==> src/rtl/nibble_serial_adder_pkg.sv <==
// Shared types and constants for the nibble-serial adder.
// The nibble width, the FSM state encoding and the counter-width helper live here.
package nibble_serial_adder_pkg;

    localparam int NIB_W = 4;

    typedef enum logic [1:0] {
        IDLE = 2'd0,
        RUN  = 2'd1,
        DONE = 2'd2
    } state_t;

    // The nibble counter needs at least one bit, even when there is a single nibble.
    function automatic int cnt_width(input int nib);
        return (nib > 1) ? $clog2(nib) : 1;
    endfunction

endpackage

==> src/rtl/nibble_add4.sv <==
// Combinational 4-bit add cell with carry in and carry out.
// A single instance is reused once per clock by the serial adder.
module nibble_add4
    import nibble_serial_adder_pkg::*;
(
    input  logic [NIB_W-1:0] a,
    input  logic [NIB_W-1:0] b,
    input  logic             ci,
    output logic [NIB_W-1:0] s,
    output logic             co
);

    logic [NIB_W:0] total;

    assign total = {1'b0, a} + {1'b0, b} + {{NIB_W{1'b0}}, ci};
    assign s     = total[NIB_W-1:0];
    assign co    = total[NIB_W];

endmodule

==> src/rtl/nibble_serial_adder.sv <==
// WIDTH-bit adder that adds one nibble per clock, with valid/ready handshakes on both sides.
// Defining NIBBLE_SERIAL_ADDER_OVF_EN adds a signed overflow output named ovf.
module nibble_serial_adder
    import nibble_serial_adder_pkg::*;
#(
    parameter int WIDTH = 16
) (
    input  logic             clk,
    input  logic             rst,
    input  logic             in_valid,
    output logic             in_ready,
    input  logic [WIDTH-1:0] a,
    input  logic [WIDTH-1:0] b,
    input  logic             cin,
    output logic             out_valid,
    input  logic             out_ready,
    output logic [WIDTH-1:0] sum,
    output logic             cout
`ifdef NIBBLE_SERIAL_ADDER_OVF_EN
    ,
    output logic             ovf
`endif
);

    localparam int NIB   = WIDTH / NIB_W;
    localparam int CNT_W = cnt_width(NIB);
    localparam logic [CNT_W-1:0] LAST_NIB = CNT_W'(NIB - 1);

    state_t           state;
    logic [WIDTH-1:0] opa;
    logic [WIDTH-1:0] opb;
    logic [WIDTH-1:0] sum_reg;
    logic [WIDTH-1:0] sum_next;
    logic             carry;
    logic [CNT_W-1:0] nib_cnt;
    logic [NIB_W-1:0] s4;
    logic             c4;

`ifdef NIBBLE_SERIAL_ADDER_OVF_EN
    logic a_msb;
    logic b_msb;
`endif

    nibble_add4 u_add4 (
        .a  (opa[NIB_W-1:0]),
        .b  (opb[NIB_W-1:0]),
        .ci (carry),
        .s  (s4),
        .co (c4)
    );

    // Each new nibble result enters at the top, so after NIB shifts nibble 0 sits at the bottom.
    generate
        if (WIDTH == NIB_W) begin : g_single_nibble
            assign sum_next = s4;
        end else begin : g_multi_nibble
            assign sum_next = {s4, sum_reg[WIDTH-1:NIB_W]};
        end
    endgenerate

    always_ff @(posedge clk or posedge rst) begin
        if (rst) begin
            state   <= IDLE;
            opa     <= '0;
            opb     <= '0;
            sum_reg <= '0;
            carry   <= 1'b0;
            nib_cnt <= '0;
            cout    <= 1'b0;
`ifdef NIBBLE_SERIAL_ADDER_OVF_EN
            a_msb   <= 1'b0;
            b_msb   <= 1'b0;
            ovf     <= 1'b0;
`endif
        end else begin
            case (state)
                IDLE: begin
                    if (in_valid) begin
                        opa     <= a;
                        opb     <= b;
                        carry   <= cin;
                        nib_cnt <= '0;
`ifdef NIBBLE_SERIAL_ADDER_OVF_EN
                        a_msb   <= a[WIDTH-1];
                        b_msb   <= b[WIDTH-1];
`endif
                        state   <= RUN;
                    end
                end
                RUN: begin
                    opa     <= opa >> NIB_W;
                    opb     <= opb >> NIB_W;
                    sum_reg <= sum_next;
                    carry   <= c4;
                    // Hold the counter on the last nibble so it never wraps.
                    if (nib_cnt == LAST_NIB) begin
                        cout  <= c4;
`ifdef NIBBLE_SERIAL_ADDER_OVF_EN
                        ovf   <= (a_msb == b_msb) && (s4[NIB_W-1] != a_msb);
`endif
                        state <= DONE;
                    end else begin
                        nib_cnt <= nib_cnt + 1'b1;
                    end
                end
                DONE: begin
                    if (out_ready) begin
                        state <= IDLE;
                    end
                end
                default: begin
                    state <= IDLE;
                end
            endcase
        end
    end

    assign in_ready  = (state == IDLE);
    assign out_valid = (state == DONE);
    assign sum       = sum_reg;

endmodule

==> config.mk <==
export PLATFORM = ihp-sg13g2
export DESIGN_NAME = nibble_serial_adder
export DESIGN_NICKNAME = d
export VERILOG_FILES = /design/src/rtl/nibble_serial_adder_pkg.sv /design/src/rtl/nibble_add4.sv /design/src/rtl/nibble_serial_adder.sv
export SDC_FILE = /design/constraint.sdc
export NUM_CORES = 1
export LEC_CHECK = 0
export BUFFER_PORTS_ARGS = -buffer_cell sg13g2_buf_2
export CORE_AREA = 20 20 121 124
export CTS_BUF_LIST = sg13g2_buf_8
export CTS_CLUSTER_SIZE = 5
export DETAILED_ROUTE_END_ITERATION = 10
export DIE_AREA = 0 0 141 144
export PLACE_DENSITY = 0.73
export SKIP_CTS_REPAIR_TIMING = 1
export SLEW_MARGIN = 5
export SYNTH_ARGS = -nofsm -noshare
export SYNTH_HDL_FRONTEND = slang
export SYNTH_HIERARCHICAL = 1
export SYNTH_SLANG_ARGS = --single-unit
==> constraint.sdc <==
create_clock -name clk -period 3.5 [get_ports clk]
set_clock_uncertainty 0.2 [all_clocks]
set_input_delay 0.7 -clock clk [delete_from_list [all_inputs] [get_ports clk]]
set_output_delay 0.7 -clock clk [all_outputs]
set_load 0.005 [all_outputs]
==> results of run 1 <==
## metal layers
layer	share of wire	GRT usage	up-vias	wire [microns]
Metal5	0	0	-	0
Metal4	0.013	0	0	115
Metal3	0.45	0.0915	35	3820
Metal2	0.54	0.150	929	4650
Metal1	-	-	1112	-
## synthesized netlist by cell type (3+ instances only)
master,number,share of area
xnor2_1,6,0.018
nand2_1,32,0.047
buf_8,10,0.048
nor3_1,4,0.0074
mux2_1,17,0.063
nor2b_1,27,0.050
inv_1,6,0.0066
nor2_2,3,0.0066
a21o_1,3,0.0077
dfrbpq_1,54,0.54
buf_1,6,0.0088
nor2_1,6,0.0088
a21oi_1,5,0.0092
a22oi_1,51,0.11
o21ai_1,13,0.024
## metrics by stage
stage | area, sq um | worst slack (ns)
final | 5510 | 1.62
after global routing | 5510 | 1.52
after CTS | 5510 | 1.64
after detailed placement | 5290 | 1.46
after global placement | 5290 | 1.49
after floorplan | 4940 | 1.45
## layout make-up
cell class,count,share of cell area
clock buffer,9,0.0385
clock inverter,2,0.00198
inverter,6,0.00593
multi-input combinational,178,0.339
sequential,54,0.480
timing repair buffer,88,0.134
## logic make-up after synthesis
| family | after synthesis |
|---|---|
| flops | 54 |
| simple gates | 80 |
| compound gates | 73 |
| buf+inv | 26 |
| xor+xnor | 8 |
| mux | 17 |
## worst max-delay path: cells and delay by family
family,cells,cell delay (ns)
simple gates,2,0.29
compound gates,1,0.11
buf+inv,4,0.63
## final timing paths
path | endpoint | slack, ns | cells past startpoint
worst max-delay path | opb[7] | 1.62 | 7
worst min-delay path | opb[14] | 0.1 | 2
worst max register to register | opb[5] | 1.85 | 8
max in group asynchronous | opb[7] | 1.75 | 5
worst min register to register | opb[14] | 0.1 | 2
min in group asynchronous | sum[0] | 0.62 | 2
## power by group through the flow
stage | clock [uW] | combinational [uW] | sequential (uW)
after floorplan | 0 | 682 | 1320
after global placement | 0 | 709 | 1360
after detailed placement | 0 | 732 | 1370
after CTS | 341 | 735 | 1360
after global routing | 357 | 811 | 1380
final | 334 | 729 | 1360
==> reports/metrics.cfg, run 1 <==
[run_status]
outcome = finished, final reports clean

[grt]
gr-total-overflow = 0
grt_usage = 0.0588
grt_pass1_wl_mm = 13.4
antenna_found_initial = 0
grt_pass1_vias = 2100
grt_max_degree = 9

[job]
cap_violations = 0

[floorplan]
die_x_microns = 141
coreArea_sq_mm = 0.00991
ios = 56
die_y_microns = 144
start_util = 0.498
design.die.area_sq_mm = 0.0203
n_tap_cell = 0
rows = 26

[synth]
syn_inst = 258
ys_warn_count = 4
netlist_area_sq_mm = 0.00494
synth_seq_cells = 54
syn_avg_cell_area_sq_um = 19.1
synth_fp_nets = 295
synth_mux_area_frac = 0.0625
synthFlopType = dfrbpq_1
seq_area_frac_synth = 0.536
synth_compound_gate_area_share = 0.156
synth_xor_area_frac = 0.0235
synth_comb_area_leader = compound AO/OA/AOI/OAI gates
synth_cell_type_count = 25
yosys.area_share.simple = 0.137

[timing]
fin_crit_sh = 0.537
rsz0062_at_grt = no
slew_headroom = 0.903
fmax_mhz = 532
holdWs_ns = 0.0969
hold_viol_final = 0
finalSetupViolations = 0
tns_ns = 0
fin_crit_ns = 1.88
final_max_slew_viol_count = 0
drv_fanout = 0
tightestPinTransition_ns = 0.244

[detailed_routing]
drt-initial-drc-count = 102
drtPass1Iterations = 4
viasPerCell = 6.16
antenna_left = 0
drcViolationCount = 0
wirelength_mm = 8.59
vias = 2076
wl_per_cell_microns = 25.5

[power_and_ir_drop]
p_leak_uw = 0.308
power_switching_uw = 646
power.internal_uw = 1770
clkPwrFrac = 0.138
seqPwrFrac = 0.561
peakVddDrop_mv = 3.49
p_sw_frac = 0.267
share_comb_of_total_power = 0.301
powerDensity_mw_per_mm2 = 439
finalPower_uw = 2420

[finish]
final_cells = 337
antenna_cells = 0
final_cell_mix = buf_2, dfrbpq_1, a22oi_1
seq_area_sq_mm = 0.00265
utilization = 0.556
fin_nets = 374
layout_commonest_cell = buf_2
multi_input_area_sq_mm = 0.00187
fill_cells = 537
syn2layout_area_growth_pct = 11.6
drive_gt1_frac = 0.211

[worst_setup_path]
crit_slowest_cell = nor2b_1
cp-end-kind = register
cp_max_fo = 8
reg2reg_from = state[0]
path_cells = buf_2, nor2b_1, buf_1, buf_1, buf_1, a22oi_1, nand2_1
cp.arrival_ns = 1.74
crit_type = in -> reg
cpPeakStageDelay_ns = 0.24
cp_common_cell = buf_1
worstSetupStartpointType = input pin
crit_required_ns = 3.36
cp-startpoint = in_valid

[placed_design]
gp_congestion = 0.501
post-place-cells = 326
port_buffers = 55
hpwl_mm = 6.77

[hold_path]
min_from = opb[14]
hold_path.class = reg -> reg

[clocking]
clk_latency_ns = 0.17
cts_root_buffer = buf_8
cts_inserted_buffers = 9
cts_sinks = 54
cts_tree = built
ctsLongestPathBuffers = 2
htreeDepth = 3
cts.clk_slew.worst_paths_ns = 0.03

Note: power is estimated with default switching activity, not from simulation.
==> run 2: changes to the inputs <==
clock period = 1.96 ns   (was 3.5 ns; I/O delays follow)
==> reports/metrics.cfg, run 2 (synthesis gave the netlist of run 1 again) <==
[run_status]
outcome = finished, final reports clean

[placed_design]
hpwl_mm = 6.84  ; +1.0%
post-place-cells = 329  ; +0.92%
gp_congestion = 0.504  ; +0.58%
port_buffers = 55  ; unchanged

[clocking]
clk_latency_ns = 0.17  ; about the same
cts_inserted_buffers = 9  ; unchanged
htreeDepth = 3  ; unchanged
cts_sinks = 54  ; unchanged
ctsLongestPathBuffers = 2  ; unchanged
cts_tree = built
cts.clk_slew.worst_paths_ns = 0.03  ; about the same
cts_root_buffer = buf_8

[power_and_ir_drop]
p_sw_frac = 0.268  ; +0.000804
peakVddDrop_mv = 6.59  ; +89%
power_switching_uw = 1160  ; +80%
p_leak_uw = 0.307  ; -0.40%
power.internal_uw = 3180  ; +79%
clkPwrFrac = 0.137  ; about the same
seqPwrFrac = 0.557  ; -0.004
share_comb_of_total_power = 0.305  ; +0.004
powerDensity_mw_per_mm2 = 781  ; +78%

[floorplan]
die_y_microns = 144  ; unchanged
die_x_microns = 141  ; unchanged
ios = 56  ; unchanged
start_util = 0.498  ; unchanged
n_tap_cell = 0  ; unchanged
rows = 26  ; unchanged
design.die.area_sq_mm = 0.0203  ; unchanged
coreArea_sq_mm = 0.00991  ; unchanged

[worst_setup_path]
crit_type = reg -> reg
r2r_slack_ns = 0.58  ; -1.27 ns
worstSetupStartpointType = register
cp-startpoint = state[1]
reg2reg_from = state[1]
cp_max_fo = 8  ; unchanged
cp-end-kind = register
crit_required_ns = 1.81  ; -1.55 ns
r2r_end = opb[3]
reg2reg_depth = 7  ; -1
crit_end = opb[3]
cp.arrival_ns = 1.24  ; -0.50 ns

[detailed_routing]
drcViolationCount = 0  ; unchanged
drtPass1Iterations = 4  ; unchanged
drt-initial-drc-count = 122  ; +20%
vias = 2069  ; -0.34%
wirelength_mm = 8.68  ; +1.1%
viasPerCell = 6.09  ; -1.2%
antenna_left = 0  ; unchanged
wl_per_cell_microns = 25.5  ; +0.19%

[grt]
grt_usage = 0.0598  ; +0.000937
grt_pass1_wl_mm = 13.7  ; +2.4%
grt_pass1_vias = 2172  ; +3.4%
antenna_found_initial = 0  ; unchanged
grt_max_degree = 9  ; unchanged
gr-total-overflow = 0  ; unchanged

[timing]
drv_fanout = 0  ; unchanged
final_max_slew_viol_count = 0  ; unchanged
rsz0062_at_grt = no
hold_viol_final = 0  ; unchanged
slew_headroom = 0.886  ; -0.0163
fmax_mhz = 722
holdWs_ns = 0.0987  ; +0.00184 ns
finalSetupViolations = 0  ; unchanged
tightestPinTransition_ns = 0.285  ; +0.0408 ns
fin_crit_sh = 0.707
tns_ns = 0  ; unchanged
fin_crit_ns = 1.38

[job]
cap_violations = 0  ; unchanged

[finish]
drive_gt1_frac = 0.221  ; +0.00991
final_cell_mix = buf_2, dfrbpq_1, a22oi_1
antenna_cells = 0  ; unchanged
final_cells = 340  ; +0.89%
fill_cells = 530  ; -1.3%
layout_commonest_cell = buf_2
syn2layout_area_growth_pct = 12.5
fin_nets = 377  ; +0.80%

[hold_path]
hold_path.class = reg -> reg
hold_depth = 2  ; unchanged

## run 2: changes by cell type in the layout (fill, tap and decap cells not counted)
cell and delta:
buf_8 +1, buf_2 +3, buf_1 -1
## run 2: power groups by stage
stage / clock network [uW] / registers, uW / logic, uW
after floorplan: 0 / 2360 / 1220
after global placement: 0 / 2420 / 1280
after detailed placement: 0 / 2440 / 1330
after CTS: 611 / 2430 / 1340
after global routing: 642 / 2470 / 1470
final: 596 / 2420 / 1320
## run 2: routing by layer
layer / up-vias / wire, microns / global-route usage
Metal1: 1124 / - / -
Metal3: 47 / 3830 / 0.0961
Metal2: 898 / 4620 / 0.147
Metal5: - / 0 / 0
Metal4: 0 / 237 / 0.000895
## run 2: how the worst min path moves through the flow
stage,from,end
2_1_floorplan,opa[15],opa[15]
3_3_place_gp,opb[15],opb[15]
3_5_place_dp,opb[12],opb[12]
4_1_cts,opb[12],opb[12]
5_1_grt,opa[13],opa[13]
6_report,opb[14],opb[14]
## run 2: critical path: stages, from the launching register on
cell and delay [ns]:
dfrbpq_1 0.24, buf_1 0.14, buf_1 0.16, buf_1 0.14, buf_1 0.18, nor2b_1 0.07
a22oi_1 0.08, nand2_1 0.06
## run 2: metrics by stage
| step | total power, uW | setup WS (ns) | util | cell area [sq um] |
|---|---|---|---|---|
| 6_report | 4340 | 0.575 | 0.561 | 5550 |
| 4_1_cts | 4370 | 0.576 | 0.561 | 5550 |
| 2_1_floorplan | 3580 | 0.214 | - | 4940 |
| 3_3_place_gp | 3700 | 0.567 | 0.538 | 5330 |
| 3_5_place_dp | 3770 | 0.526 | 0.538 | 5330 |
| 5_1_grt | 4580 | 0.458 | 0.561 | 5550 |
## run 2: cell type report
type | count | area, sq um | share of cell area
Inverter | 6 | 32.7 | 0.00588
Clock buffer | 9 | 212 | 0.0382
Sequential cell | 54 | 2650 | 0.476
Timing Repair Buffer | 91 | 782 | 0.141
Clock inverter | 2 | 10.9 | 0.00196
Multi-Input combinational cell | 178 | 1870 | 0.337
==> run 3: changes to the inputs <==
clock period = 1.3 ns   (was 1.96 ns; I/O delays follow)
==> reports/metrics.cfg, run 3 (synthesis gave the netlist of run 1 again) <==
[run_status]
outcome = finished, final reports clean

[floorplan]
design.die.area_sq_mm = 0.0203  ; unchanged
start_util = 0.498  ; unchanged
die_x_microns = 141  ; unchanged
n_tap_cell = 0  ; unchanged
coreArea_sq_mm = 0.00991  ; unchanged
die_y_microns = 144  ; unchanged
ios = 56  ; unchanged
rows = 26  ; unchanged

[detailed_routing]
dr_wl_metal3_mm = 3.90  ; +1.9%
drtPass1Iterations = 4  ; unchanged
routedLengthmetal2_mm = 4.72  ; +2.2%
drt-initial-drc-count = 181  ; +48%
drcViolationCount = 0  ; unchanged
wirelength_mm = 8.76  ; +0.91%
antenna_left = 0  ; unchanged
vias = 2110  ; +2.0%
highest_layer = Metal4
wl_per_cell_microns = 25.7  ; +0.61%
viasPerCell = 6.19  ; +1.7%
wl_metal4_microns = 144  ; -39%

[power_and_ir_drop]
powerDensity_mw_per_mm2 = 1180  ; +51%
p_leak_uw = 0.297  ; -3.3%
peakVddDrop_mv = 10.5  ; +60%

[timing]
hold_viol_final = 0  ; unchanged
fin_crit_ns = 1.23
drv_fanout = 0  ; unchanged
final_max_slew_viol_count = 0  ; unchanged
tns_ns = 0  ; unchanged
fin_crit_sh = 0.948
fmax_mhz = 812
tightestPinTransition_ns = 0.305  ; +0.0196 ns
rsz0062_at_grt = no
slew_headroom = 0.879  ; -0.00783
finalSetupViolations = 0  ; unchanged

[worst_setup_path]
cp_max_fo = 8  ; unchanged
crit_type = reg -> out
cp.arrival_ns = 0.77  ; -0.47 ns
crit_required_ns = 0.84  ; -0.97 ns
reg2reg_from = state[0]
worstSetupStartpointType = register
cp-end-kind = output port
cp-startpoint = state[0]

[finish]
syn2layout_area_growth_pct = 13.7
final_cell_mix = buf_2, dfrbpq_1, a22oi_1
utilization = 0.566  ; +0.00586
drive_gt1_frac = 0.246  ; +0.0257
layout_commonest_cell = buf_2
antenna_cells = 0  ; unchanged
fin_nets = 378  ; +0.27%

[clocking]
cts_sinks = 54  ; unchanged
cts.clk_slew.worst_paths_ns = 0.03  ; about the same
cts_inserted_buffers = 9  ; unchanged
clk_latency_ns = 0.17  ; about the same
ctsLongestPathBuffers = 2  ; unchanged
cts_root_buffer = buf_8
htreeDepth = 3  ; unchanged
cts_tree = built

[grt]
grt_usage = 0.0606  ; +0.000838
antenna_found_initial = 0  ; unchanged
grt_pass1_vias = 2186  ; +0.64%
grt_pass1_wl_mm = 13.9  ; +1.6%
grt_max_degree = 9  ; unchanged
gr-total-overflow = 0  ; unchanged

[hold_path]
hold_path.class = in -> reg
min_from = b[15]

[job]
cap_violations = 0  ; unchanged

[placed_design]
gp_congestion = 0.506  ; +0.28%
port_buffers = 55  ; unchanged
hpwl_mm = 6.81  ; -0.48%

run 3: report_power, final:
group / internal, uW / total, uW / switching [uW]
combinational: 1060 / 2070 / 1010
sequential: 3280 / 3640 / 365
clock: 514 / 892 / 378
run 3: final cells by class:
type,instances,area (sq um)
clock inverter,2,10.9
multi-input combinational,178,1870
clock buffer,9,212
timing repair buffer,92,838
fill,569,4290
sequential,54,2650
inverter,6,34.5
run 3: routing by layer:
layer / up-vias / track usage
Metal5: - / 0
Metal3: 31 / 0.0947
Metal2: 952 / 0.154
Metal4: 0 / 0
Metal1: 1127 / -
run 3: worst paths after layout:
| kind | endpoint | slack (ns) | cells after the start |
|---|---|---|---|
| max in group asynchronous | opb[7] | 0.42 | 4 |
| min | opb[15] | 0.05 | 3 |
| max reg2reg | opb[1] | 0.11 | 5 |
| max | out_valid | 0.07 | 3 |
| min reg2reg | opb[15] | 0.10 | 2 |
| min in group asynchronous | sum[11] | 0.16 | 2 |
run 3: through the flow:
stage	hold WS, ns	setup slack, ns	total power (uW)	area [sq um]	std cells
2_1_floorplan	0.0697	0.168	5400	4940	258
3_3_place_gp	0.0840	0.0502	5670	5390	330
3_5_place_dp	0.0909	0.0147	5750	5390	330
4_1_cts	0.0418	0.0468	6660	5610	341
5_1_grt	0.0573	0.00260	6990	5610	341
6_report	0.0516	0.0679	6610	5610	341
run 3: critical path, cell delays in order (launching register included):
cell	delay, ns
dfrbpq_1	0.24
buf_1	0.19
nor2_1	0.08
buf_2	0.08
